## config.mk

```make
export PLATFORM = asap7
export DESIGN_NAME = gray_pos_decoder
export DESIGN_NICKNAME = d
export VERILOG_FILES = /design/src/rtl/gray_pos_decoder_pkg.sv /design/src/rtl/gray_pos_decoder_gray2bin.sv /design/src/rtl/gray_pos_decoder.sv
export SDC_FILE = /design/constraint.sdc
export NUM_CORES = 1
export LEC_CHECK = 0
export CAP_MARGIN = 5
export CORE_UTILIZATION = 50
export CORNER = BC
export CTS_CLUSTER_SIZE = 40
export DETAILED_ROUTE_END_ITERATION = 8
export DONT_BUFFER_PORTS = 1
export PLACE_DENSITY = 0.78
export SETUP_SLACK_MARGIN = 10.0
export SYNTH_ARGS = -nofsm -noshare
export SYNTH_HDL_FRONTEND = slang
export SYNTH_SLANG_ARGS = --single-unit
```

## constraint.sdc

```tcl
# times in ps, capacitances in fF
create_clock -name CLK -period 500 [get_ports CLK]
set_input_delay 25 -clock CLK [delete_from_list [all_inputs] [get_ports CLK]]
set_output_delay 25 -clock CLK [all_outputs]
set_load 0.5 [all_outputs]
```

## src/rtl/gray_pos_decoder_pkg.sv

```systemverilog
// Shared definitions for Gray-code receive blocks: FSM state encodings,
// error-counter width/saturation and the synchronizer fill count.
package gray_pos_decoder_pkg;

  typedef enum logic [1:0] {
    ST_SYNC  = 2'd0,
    ST_PRIME = 2'd1,
    ST_TRACK = 2'd2
  } gray_state_e;

  localparam int                   ERR_CNT_W   = 8;
  localparam logic [ERR_CNT_W-1:0] ERR_CNT_MAX = 8'hFF;

  // Down-counter reload: terminal count reached after two edges in SYNC.
  localparam logic [1:0] SYNC_RELOAD = 2'd1;

  function automatic logic [ERR_CNT_W-1:0] err_cnt_inc(input logic [ERR_CNT_W-1:0] v);
    return (v == ERR_CNT_MAX) ? v : v + 1'b1;
  endfunction

endpackage

```

## src/rtl/gray_pos_decoder_gray2bin.sv

```systemverilog
// Pure combinational Gray-to-binary conversion of a NUM_PIN+1 bit bus.
module gray2bin #(
  parameter int NUM_PIN = 3
) (
  input  logic [NUM_PIN:0] gray,
  output logic [NUM_PIN:0] bin
);

  function automatic logic [NUM_PIN:0] g2b(input logic [NUM_PIN:0] g);
    logic [NUM_PIN:0] b;
    b          = '0;
    b[NUM_PIN] = g[NUM_PIN];
    for (int i = NUM_PIN - 1; i >= 0; i--) begin
      b[i] = b[i+1] ^ g[i];
    end
    return b;
  endfunction

  always_comb begin
    bin = g2b(gray);
  end

endmodule

```

## src/rtl/gray_pos_decoder.sv

```systemverilog
// Synchronizes an asynchronous Gray bus, decodes it and tracks a signed
// position from legal +/-1 code steps; illegal jumps are flagged and counted.
//
// state    | meaning
// ---------+-----------------------------------------------------------
// ST_SYNC  | after reset, let the two synchronizer flops fill
// ST_PRIME | take the first decoded value as baseline, no step reported
// ST_TRACK | compare each decoded value against the baseline
module gray_pos_decoder
  import gray_pos_decoder_pkg::*;
#(
  parameter int NUM_PIN = 3,
  parameter int POS_W   = 16
) (
  input  logic                 CLK,
  input  logic                 RST_N,
  input  logic [NUM_PIN:0]     GRAY_IN,
  input  logic                 CLR,
  input  logic                 ERR_CLR,
  output logic [NUM_PIN:0]     BIN_OUT,
  output logic [POS_W-1:0]     POS,
  output logic                 STEP,
  output logic                 DIR,
  output logic                 ERR,
  output logic [ERR_CNT_W-1:0] ERR_CNT,
  output logic                 READY
);

  localparam int W = NUM_PIN + 1;

  logic [W-1:0]         s1_q, s2_q;
  gray_state_e          state_q, state_d;
  logic [1:0]           sync_cnt_q, sync_cnt_d;
  logic [W-1:0]         bin_q, bin_d;
  logic [POS_W-1:0]     pos_q, pos_d;
  logic                 step_q, step_d;
  logic                 dir_q, dir_d;
  logic                 err_q, err_d;
  logic [ERR_CNT_W-1:0] err_cnt_q, err_cnt_d;
  logic                 ready_q, ready_d;

  logic [W-1:0] bin_s2;
  logic [W-1:0] delta;
  logic         in_track, is_up, is_dn, is_bad;

  gray2bin #(.NUM_PIN(NUM_PIN)) u_gray2bin (
    .gray (s2_q),
    .bin  (bin_s2)
  );

  // Modular difference makes the max->0 and 0->max wraps legal steps.
  always_comb begin
    delta    = bin_s2 - bin_q;
    in_track = (state_q == ST_TRACK);
    is_up    = in_track && (delta == W'(1));
    is_dn    = in_track && (delta == '1);
    is_bad   = in_track && (delta != '0) && !is_up && !is_dn;
  end

  always_comb begin
    state_d    = state_q;
    sync_cnt_d = sync_cnt_q;
    bin_d      = bin_q;
    pos_d      = pos_q;
    step_d     = 1'b0;
    dir_d      = dir_q;
    err_d      = err_q;
    err_cnt_d  = err_cnt_q;

    case (state_q)
      ST_SYNC: begin
        if (sync_cnt_q == 2'd0) state_d = ST_PRIME;
        else                    sync_cnt_d = sync_cnt_q - 2'd1;
      end
      ST_PRIME: begin
        bin_d   = bin_s2;
        state_d = ST_TRACK;
      end
      ST_TRACK: begin
        if (is_up || is_dn) begin
          bin_d  = bin_s2;
          step_d = 1'b1;
          dir_d  = is_up;
          pos_d  = is_up ? pos_q + POS_W'(1) : pos_q - POS_W'(1);
        end else if (is_bad) begin
          bin_d = bin_s2;
        end
      end
      default: state_d = ST_SYNC;
    endcase

    ready_d = (state_d == ST_TRACK);

    if (CLR) pos_d = '0;

    // A fresh error in the same cycle as ERR_CLR still registers once.
    if (is_bad) begin
      err_d     = 1'b1;
      err_cnt_d = ERR_CLR ? ERR_CNT_W'(1) : err_cnt_inc(err_cnt_q);
    end else if (ERR_CLR) begin
      err_d     = 1'b0;
      err_cnt_d = '0;
    end
  end

  always_ff @(posedge CLK or negedge RST_N) begin
    if (!RST_N) begin
      s1_q       <= '0;
      s2_q       <= '0;
      state_q    <= ST_SYNC;
      sync_cnt_q <= SYNC_RELOAD;
      bin_q      <= '0;
      pos_q      <= '0;
      step_q     <= 1'b0;
      dir_q      <= 1'b0;
      err_q      <= 1'b0;
      err_cnt_q  <= '0;
      ready_q    <= 1'b0;
    end else begin
      s1_q       <= GRAY_IN;
      s2_q       <= s1_q;
      state_q    <= state_d;
      sync_cnt_q <= sync_cnt_d;
      bin_q      <= bin_d;
      pos_q      <= pos_d;
      step_q     <= step_d;
      dir_q      <= dir_d;
      err_q      <= err_d;
      err_cnt_q  <= err_cnt_d;
      ready_q    <= ready_d;
    end
  end

  assign BIN_OUT = bin_q;
  assign POS     = pos_q;
  assign STEP    = step_q;
  assign DIR     = dir_q;
  assign ERR     = err_q;
  assign ERR_CNT = err_cnt_q;
  assign READY   = ready_q;

endmodule

```

Word-level counts from Yosys, hierarchy flattened

Cells that the tools add are included.

Equal/unequal tests: 8
Reductions and logical operators: 20
Shifts and indexed selects: 0
Multiply operators: 0
Div/mod/pow operators: 0
Magnitude comparators: 0
Add/subtract/negate cells: 5
Bitwise logic cells: 4
Muxes and demuxes: 17

Operators by type and width:

| kind                                                  | number |
|---|---|
| two-way mux 16 bit                                    | 4 |
| two-way mux 8 bit                                     | 4 |
| adder 16 x 1 -> 16 bit, second input constant         | 1 |
| subtractor 16 x 1 -> 16 bit, second input constant    | 1 |
| AND reduction 2 bit                                   | 5 |
| adder 8 x 1 -> 8 bit, second input constant           | 1 |
| == test 8 bit, second input constant                  | 1 |
| two-way mux 4 bit                                     | 2 |
| case mux 4 bit (2 select lines)                       | 1 |
| nonzero test 2 bit                                    | 4 |
| case mux 2 bit (3 select lines)                       | 1 |
| logical AND 1 bit                                     | 5 |
| == test 2 bit, second input constant                  | 2 |
| == test 4 x 1 -> 1 bit, second input constant         | 1 |
| == test 4 bit, second input constant                  | 1 |
| logical NOT 2 bit                                     | 2 |
| two-way mux 1 bit                                     | 4 |
| nonzero test 4 bit                                    | 1 |
| subtractor 4 bit                                      | 1 |
| inequality test 3 x 1 -> 1 bit, second input constant | 1 |
| bitwise XOR 1 bit                                     | 3 |
| == test 2 x 1 -> 1 bit, second input constant         | 1 |
| logical NOT 1 bit                                     | 2 |
| two-way mux 2 bit                                     | 1 |
| other kinds (4)                                       | 4 |

RAM bits: 0
Logic and storage cells: 65
Bits in read-only memories: 0
Bits in latches: 0
Memories: 0
Register bits: 44
Input bits: 8

Depth between registers and ports, before layout

Gate-level depths: netlist (run 1).

Word-level depth: 12
Depth in mapped cells: 19
Depth with buffers taken out: 19

Cells and area by module

A second synthesis (run 1) with hierarchy kept.

Cells, all modules: 304
Area total of the unflattened synthesis: 41.495 µm²

Modules (own cells, without submodules):

| module           | area an instance (µm²) | times used | cells each |
|---|---|---|---|
| gray_pos_decoder | 40.751                 | 1          | 299 |
| gray2bin         | 0.744                  | 1          | 5 |

Worst setup path before layout (run 1)

Ideal clock, no wire load.

Kind: register to register
From: reg s2_q[3]
To: reg pos_q[14] (netlist: POS[14])
Library setup time: 14.6 ps
Setup slack: 52.7 ps
Buffers on the path: 0
Period minus slack after synthesis: 447.3 ps
Required time: 485.4 ps
Arrival time: 432.6 ps
Cell stages (with the launch flop): 20
Path through: DFFASRHQNx1 XOR2x2 XNOR2x1 NOR2x1 FAx1 XNOR2x2 XNOR2x2 OR2x2 NOR3x2 NAND2x2 INVx6 FAx1 NAND2x1 OR4x1 OR5x1 AND3x1 OR3x1 AO21x1 XNOR2x1 AND2x2

Longest elaborated chain between the ends: 10
Elaborated cells on any way between the ends: 15
Classes of those cells: add/sub (1); eq/ne (2); mux (4); bitwise (3); reduce/logical (5)

RTL lines:

| element                         | RTL line                        | source |
|---|---|---|
| start, declared                 | gray_pos_decoder.sv:31          | `logic [W-1:0] s1_q, s2_q;` |
| start signal, assigned          | gray_pos_decoder.sv:121         | `s2_q <= s1_q;` |
| bitwise XOR 1 bit (3 in series) | gray_pos_decoder_gray2bin.sv:14 | `b[i] = b[i+1] ^ g[i];` |
| subtractor 4 bit *              | gray_pos_decoder.sv:53          | `delta = bin_s2 - bin_q;` |
| == test 4 x 1 -> 1 bit *        | gray_pos_decoder.sv:55          | `is_up = in_track && (delta == W'(1));` |
| logical AND 1 bit *             | gray_pos_decoder.sv:55          |  |
| via is_up                       | gray_pos_decoder.sv:44          | `logic in_track, is_up, is_dn, is_bad;` |
| two-way mux 16 bit              | gray_pos_decoder.sv:84          | `pos_d = is_up ? pos_q + POS_W'(1) : pos_q - POS_W'(1);` |
| two-way mux 16 bit              | gray_pos_decoder.sv:80          | `if (is_up \|\| is_dn) begin` |
| two-way mux 16 bit              | gray_pos_decoder.sv:70          | `case (state_q)` |
| two-way mux 16 bit              | gray_pos_decoder.sv:94          | `if (CLR) pos_d = '0;` |
| end signal, assigned            | gray_pos_decoder.sv:125         | `pos_q <= pos_d;` |
| end, declared                   | gray_pos_decoder.sv:35          | `logic [POS_W-1:0] pos_q, pos_d;` |

Mark *: on every way through the listed nets, which the timed path passes. The rest lies on a longest branch. The select of a mux whose other input is x is not followed.
A chain may end at the register's enable or synchronous reset.

Worst setup path after layout (run 1)

Same ends and word-level chain as after synthesis.

==> results of run 1 <==
-- sequential cells by signal, indices dropped and copies added, names as in the netlist --
signal / flops
POS: 16
ERR_CNT: 8
BIN_OUT: 4
s1_q: 4
s2_q: 4
sync_cnt_q: 2
DIR: 1
ERR: 1
READY: 1
STEP: 1
state_q: 1
-- final cells by class --
cell class	count	area (µm²)	share of cell area, %
well taps	64	1.87	4.23
clock buffers	6	0.437	0.991
clock inverters	2	0.146	0.330
inverters	47	2.23	5.05
repair buffers	20	1.49	3.37
flip-flops and latches	43	16.3	36.9
multi-input cells	180	19.8	44.8
tie cells	43	1.88	4.26
-- critical path, cell delays in order, from the launching register on --
cell         delay (ps)
DFFASRHQNx1          53
XOR2x2               39
XNOR2x1              23
NOR2x1               13
FAx1                 20
XNOR2x2              28
XNOR2x2              24
OR2x2                19
NOR3x2               17
NAND2x2              19
INVx6                11
FAx1                 26
NAND2x1              16
OR4x1                31
OR5x1                33
AND3x1               15
OR3x1                20
AO21x1               18
XNOR2x1               9
AND2x2               16
-- per-stage QoR --
step | instances | power [µW]
2_1_floorplan | 325 | 694
3_3_place_gp | 379 | 726
3_5_place_dp | 379 | 731
4_1_cts | 404 | 798
5_1_grt | 405 | 826
6_report | 405 | 796
-- synthesized netlist by cell type (all sizes together) --
master     number
NOR3            2
OR5             4
AND4            9
AO21           14
INV            47
OR4            10
XNOR2          18
OR3            13
AND3           18
AO32            5
OA211           1
OR2             5
BUF            12
AOI22           1
AND2           14
NAND2          17
DFFASRHQN      43
TIEHI           1
OAI21           7
NOR2           12
MAJ             1
AOI21           7
OA21           12
AND5            4
AO211           1
FA              2
XOR2            3
-- power groups by stage --
stage / Sequential (µW) / Clock, µW / Combinational, µW
2_1_floorplan: 172 / 0 / 521
3_3_place_gp: 194 / 0 / 532
3_5_place_dp: 195 / 0 / 536
4_1_cts: 192 / 63.6 / 543
5_1_grt: 195 / 66.9 / 564
6_report: 192 / 61.4 / 543
-- final timing paths --
kind | from | endpoint | slack, ps | cells after the start
min in group asynchronous | RST_N | POS[5] | 7 | 1
min | GRAY_IN[3] | s1_q[3] | 4 | 3
max | s2_q[3] | POS[14] | 33 | 19
min reg2reg | s1_q[3] | s2_q[3] | 32 | 1
max in group asynchronous | RST_N | sync_cnt_q[0] | 438 | 1
max reg2reg | s2_q[3] | POS[14] | 33 | 19
-- cells by family (layout without fill, tap and decap cells) --
family                     after synthesis  in the layout  share of synthesized area (%)
and+or+nand+nor                        108            108                           26.9
other                                    1             43                          0.111
adders and majority gates                3              3                           1.37
DFF                                     43             43                           41.4
xor gates and xnor gates                21             21                           8.74
AOI/OAI and AO/OA                       48             48                           13.2
buffers and inverters                   59             75                           8.19
-- layer usage --
layer	GRT usage (%)	wire (µm)	up-vias
M7	0	0	-
M6	0	0	0
M5	2.12	22	0
M4	2.47	66	25
M3	14.7	345	162
M2	15.4	250	1453
M1	-	-	1005
==> metrics.cfg, run 1 <==
[synth]
synth-seq-cells=43
synth_area_leaders=DFFASRHQNx1, XNOR2x2, INVx1
post-synth-top-area-fraction_pct=41.4
synth.distinct_cells=42
synth_area_leader_cell=DFFASRHQNx1
ys_seq_area_share_pct=41.4
synth_cells=283
yosys_warnings=1
syn_area_um2=39.4
synth.avg_cell_area_um2=0.139

[die]
coreArea_um2=76.0
rows=32
die_height_um=10.9
fp.dieArea_um2=118
die_w_um=10.9
ios=40
start_util_pct=51.7

[cts]
clk_path_buf_depth=2
numCtsBuffers=5
root_buffer=BUFx2
cts-resized-gates=0
h-tree-depth=2
holdBufCountCts=17
cts_tree=done
clock-sinks=43
cts.clk_slew.worst_paths_ps=29
clkLatencyLatePin_ps=41
cts_setup_buffers=0

[final_layout]
insertedDiodeCount=0
drive_above_1_share_pct=26.1
mostFrequentLayoutCell=INVx1
most-common-layout-cells=INVx1, DFFASRHQNx1, TIEHIx1
fillers=405
area_growth_pct=12.2
fin_area_um2=44.1
num-nets-final=350
fin_util_pct=58.0

[worst_setup_path]
cp-start-kind=register
crit_required_ps=529
critPathArrivalTime_ps=496
crit_type=reg -> reg
cp_max_fo=10
end_kind=register

[routing]
first_pass_iters=4
detail_route.wl_per_cell_um=1.69
drc_errors=0
postRouteAntennaNets=0
drt_iter0_markers=69
via_count=2645
drt_wl_total_um=685
via_per_inst=6.53

[sta]
hold_ws_ps=4.37
worst_clock_skew_ps=3.69
min_period_ps=467
setup_ws_ps=32.9
final-max-slew-violation-count=0
rsz0062_at_grt=false
final_hold_viol_count=0
slew_headroom_pct=56.9
setup_viol=0
fin_crit_sh_pct=93.4
fmax_mhz=2140
worst_slew_pin_slew_ps=138
setup-tns-final_ps=0

[placement]
dpl-instance-area_um2=42.2
io_buffers=0
hpwl_um=504
pre_cts_slack_ps=38.4
gp_congestion=0.546

[grt]
grt_pass1_vias=2422
overflow=0
grt_max_degree=44
grtUsageTotal_pct=7.11
grt_pass1_wl_mm=1.11

[pwr]
seqPwrFrac_pct=24.1
powerDensity_nw_per_um2=18000
peakVddDrop_mv=5.21
swShare_pct=45.1
pwr-share-comb_pct=68.1
leakage_uw=0.0221
p_int_uw=437
netSwitchingPower_uw=359
clkPwrFrac_pct=7.7

[outcome]
outcome=finished clean

[flow_run]
drv_cap=0

[worst_hold_path]
min_path_type=in -> reg

Power figures use the tool's default switching activity.
==> inputs of run 2 (changes only) <==
Settings changed: BUFFER_PORTS_ARGS set to -buffer_cell BUFx2_ASAP7_75t_R, DONT_BUFFER_PORTS 1 to unset, PLACE_DENSITY 0.78 to 0.82.
==> run 2 against run 1 <==
Net effect:
- via count increased by 7.4%
- maximum frequency down 1.2%
- power is 4.5% higher
- critical path depth unchanged
- cell count increased by 7.9%
- design area up 5.4%
- clock skew grew 0.73 ps
- setup slack worse by 5.8 ps
- global-route usage is 0.17 points higher
- combinational power is 5.9% higher
- clock power increased by 7.3%
- first-iteration DRC count grew 8.7%
==> metrics.cfg, run 2 (synthesized netlist as in run 1, its figures left out) <==
[sta]
worst_clock_skew_ps=4.42
final_hold_viol_count=0
worst_slew_pin_slew_ps=148
fin_crit_sh_pct=94.6
hold_ws_ps=1.40
slew_headroom_pct=53.8
min_period_ps=473
setup_viol=0
setup-tns-final_ps=0
rsz0062_at_grt=false
final-max-slew-violation-count=0
fmax_mhz=2110

[final_layout]
insertedDiodeCount=0
drive_above_1_share_pct=32.4
fillers=415
largest_reg_flops=16
fin_util_pct=61.2
mostFrequentLayoutCell=BUFx2
most-common-layout-cells=BUFx2, INVx1, DFFASRHQNx1, TIEHIx1, AND3x1
num-nets-final=382
area_growth_pct=18.2

[die]
ios=40
die_w_um=10.9
coreArea_um2=76.0
start_util_pct=51.7
die_height_um=10.9
rows=32
fp.dieArea_um2=118

[worst_setup_path]
r2r_slack_ps=27
crit_required_ps=529
critPathArrivalTime_ps=502
cp_max_fo=10
timing.rr.start=s2_q[3]
end_kind=register
reg2regPathDepth=19
crit_type=reg -> reg
rr_endpoint=POS[14]
cp-start-kind=register

[grt]
grtUsageTotal_pct=7.28
overflow=0
grt_pass1_wl_mm=1.17
grt_max_degree=44
grt_pass1_vias=2582

[pwr]
powerDensity_nw_per_um2=17900
peakVddDrop_mv=5.60
leakage_uw=0.0241

[cts]
cts-resized-gates=0
numCtsBuffers=5
clock-sinks=43
cts_tree=done
cts.clk_slew.worst_paths_ps=33
clk_path_buf_depth=2
clkLatencyLatePin_ps=42
root_buffer=BUFx2
h-tree-depth=2

[worst_hold_path]
min_path_type=in -> async

[routing]
via_count=2841
postRouteAntennaNets=0
wl_m3_um=354
drt_wl_total_um=688
via_per_inst=6.50
drt_iter0_markers=75
dr_wl_m4_um=63
detail_route.wl_per_cell_um=1.57
m2_length_um=250
drc_errors=0
first_pass_iters=3

[flow_run]
drv_cap=0

[placement]
hpwl_um=518
io_buffers=39
gp_congestion=0.536

[outcome]
outcome=finished clean

## run 2: timing repair
| action | 4_1_cts | 5_1_grt |
|---|---|---|
| hold buffers | 9 | 2 |
| setup buffers | 0 | 0 |
| endpoints found under the setup margin | 0 | 0 |
| hold endpoints to repair | 6 | 2 |
## run 2: worst max path at each step
stage	startpoint	end	slack [ps]	cells past startpoint
2_1_floorplan	s2_q[3]	POS[14]	53	19
3_3_place_gp	s2_q[3]	POS[14]	47	19
3_5_place_dp	s2_q[3]	POS[14]	36	19
4_1_cts	s2_q[3]	POS[14]	29	19
5_1_grt	s2_q[3]	POS[14]	15	19
6_report	s2_q[3]	POS[14]	27	19
## run 2: critical path, cell delays in order, from the launching register on
cell         delay, ps
DFFASRHQNx1         54
XOR2x2              39
XNOR2x1             23
NOR2x1              14
FAx1                22
XNOR2x2             29
XNOR2x2             24
OR2x2               19
NOR3x2              17
NAND2x2             19
INVx6               11
FAx1                27
NAND2x1             16
OR4x1               31
OR5x1               33
AND3x1              16
OR3x1               20
AO21x1              18
XNOR2x1              9
AND2x2              16
## run 2: report_power, final
part	switching, µW	internal, µW	total (µW)
clock network	47.6	18.3	65.9
registers	50.8	141	192
logic	276	299	575
## run 2: layout make-up
type / instances / area, µm² / share of cell area, %
clock buffer: 5 / 0.365 / 0.783
clock inverter: 3 / 0.277 / 0.595
inverter: 47 / 2.23 / 4.79
multi-input combinational: 180 / 19.8 / 42.5
sequential: 43 / 16.3 / 35.0
tap: 64 / 1.87 / 4.01
tie: 43 / 1.88 / 4.04
timing repair buffer: 52 / 3.82 / 8.21
## run 2: layer usage
layer | vias to the layer above | share of wire, % | GRT usage [%]
M7 | - | 0 | 0
M6 | 0 | 0 | 0
M5 | 0 | 2.8 | 1.91
M4 | 30 | 9.2 | 2.01
M3 | 187 | 51 | 14.8
M2 | 1557 | 36 | 16.7
M1 | 1067 | - | -
## run 2: stage by stage
| stage | setup slack (ps) | instances | instance area (µm²) | power [µW] |
|---|---|---|---|---|
| after floorplan | 52.7 | 325 | 41.2 | 694 |
| after global placement | 47.2 | 418 | 45.1 | 756 |
| after detailed placement | 36.4 | 418 | 45.1 | 764 |
| after CTS | 28.9 | 435 | 46.4 | 831 |
| after global routing | 15.0 | 437 | 46.5 | 862 |
| final | 27.1 | 437 | 46.5 | 832 |
==> inputs of run 3 (changes only) <==
Settings changed: CORE_UTILIZATION 50 to 30, PLACE_DENSITY 0.82 to 0.59.
==> run 3 against run 2 <==
Net effect:
- clock skew is 1.8 ps lower
- core utilization decreased by 24 points
- sequential power hardly changed
- routed wire length up 5.1%
- cell count is 5.0% higher
- maximum frequency is 1.4% higher
- first-iteration DRC count fell by 29%
- sequential cell count did not move
- hold slack gained 0.74 ps
- global-route usage fell by 2.2 points
- largest cell class unchanged
==> metrics.cfg, run 3 (synthesized netlist as in run 1, its figures left out) <==
[cts]
numCtsBuffers=5
clock-sinks=43
clkLatencyLatePin_ps=43
cts.clk_slew.worst_paths_ps=19
h-tree-depth=2
cts_tree=done
holdBufCountCts=9
cts-resized-gates=0
root_buffer=BUFx4
clk_path_buf_depth=2
cts_setup_buffers=0

[worst_setup_path]
crit_type=reg -> reg
crit_start=s2_q[3]
end_kind=register
timing.rr.start=s2_q[3]
rr_endpoint=POS[14]
critPathArrivalTime_ps=496
cp_max_fo=10
cp-start-kind=register
crit_required_ps=530
reg2regPathDepth=19
r2r_slack_ps=34

[routing]
first_pass_iters=3
dr_wl_m4_um=55
drt_iter0_markers=53
via_count=2717
m2_length_um=286
via_per_inst=5.92
wl_m3_um=358
drt_wl_total_um=723
drc_errors=0
detail_route.wl_per_cell_um=1.58
postRouteAntennaNets=0

[worst_hold_path]
min_path_type=in -> reg
min-delay-start=GRAY_IN[2]
holdPathEnd=s1_q[2]
worstHoldPathCells=3

[pwr]
netSwitchingPower_uw=368
pwr-share-comb_pct=67.3
powerDensity_nw_per_um2=17900
peakVddDrop_mv=3.43
leakage_uw=0.0245
swShare_pct=43.3
seqPwrFrac_pct=22.6
p_int_uw=482
clkPwrFrac_pct=10.1
total_power_uw=850

[sta]
slew_headroom_pct=54.5
fmax_mhz=2150
fin_crit_sh_pct=93.2
worst_clock_skew_ps=2.62
setup_viol=0
final_hold_viol_count=0
worst_slew_pin_slew_ps=145
final-max-slew-violation-count=0
setup-tns-final_ps=0
rsz0062_at_grt=false
setup_ws_ps=33.8
min_period_ps=466

[placement]
hpwl_um=542
placedCellCount=438
pre_cts_slack_ps=38.4
gp_congestion=0.544
io_buffers=39

[die]
die_w_um=13.5
fp.dieArea_um2=181
rows=42
start_util_pct=30.5
die_height_um=13.5
coreArea_um2=129
ios=40

[grt]
grt_pass1_wl_mm=1.19
overflow=0
grt_max_degree=44
grt_pass1_vias=2576
grtUsageTotal_pct=5.11

[final_layout]
insertedDiodeCount=0
area_growth_pct=20.7
most-common-layout-cells=BUFx2, INVx1, DFFASRHQNx1, TIEHIx1, AND3x1
finalNonFillerCells=459
fin_util_pct=36.8
largest_reg_flops=16
num-nets-final=384
mostFrequentLayoutCell=BUFx2
drive_above_1_share_pct=32.8

[outcome]
outcome=finished clean

[flow_run]
drv_cap=0

run 3: cell types whose count changed in the layout (fill, tap and decap cells not counted), sizes merged:
cell  previous run  this run
INV             50        48
BUF             57        61
run 3: worst max-delay path: stages, from the launching register on:
cell and delay [ps]:
DFFASRHQNx1 50, XOR2x2 38, XNOR2x1 23, NOR2x1 13, FAx1 20, XNOR2x2 28
XNOR2x2 24, OR2x2 19, NOR3x2 17, NAND2x2 19, INVx6 11, FAx1 27
NAND2x1 16, OR4x1 31, OR5x1 33, AND3x1 16, OR3x1 20, AO21x1 17
XNOR2x1 9, AND2x2 16
run 3: worst max path at each step:
stage | endpoint | slack [ps] | cells past startpoint
2_1_floorplan | POS[14] | 53 | 19
3_3_place_gp | POS[14] | 46 | 19
3_5_place_dp | POS[14] | 38 | 19
4_1_cts | POS[14] | 35 | 19
5_1_grt | POS[14] | 21 | 19
6_report | POS[14] | 34 | 19
run 3: layout make-up:
type	instances	area (µm²)
clock inverters	1	0.0875
inverters	47	2.23
repair buffers	54	3.97
flip-flops and latches	43	16.3
clock buffers	7	0.816
tie cells	43	1.88
fillers	656	81.7
multi-input cells	180	19.8
well taps	84	2.45
run 3: routing by layer:
layer | vias to the layer above | part of all wire (%) | global-route usage (%)
M6 | 0 | 0 | 0
M7 | - | 0 | 0
M3 | 114 | 50 | 10.3
M4 | 25 | 7.6 | 2.02
M1 | 1075 | - | -
M5 | 0 | 3.2 | 1.69
M2 | 1503 | 40 | 10.9
run 3: metrics by stage:
stage,hold slack (ps),area [µm²]
floorplan,-0.792,41.2
global placement,26.1,45.7
detailed placement,26.2,45.7
CTS,0.543,47.2
global route,0.0908,47.5
finish,2.14,47.5
run 3: power by group through the flow:
stage          combinational (µW)  sequential [µW]  clock [µW]
2_1_floorplan                 521              172           0
3_3_place_gp                  568              195           0
3_5_place_dp                  570              195           0
4_1_cts                       573              192        87.5
6_report                      572              192        85.5
5_1_grt                       597              195        91.5
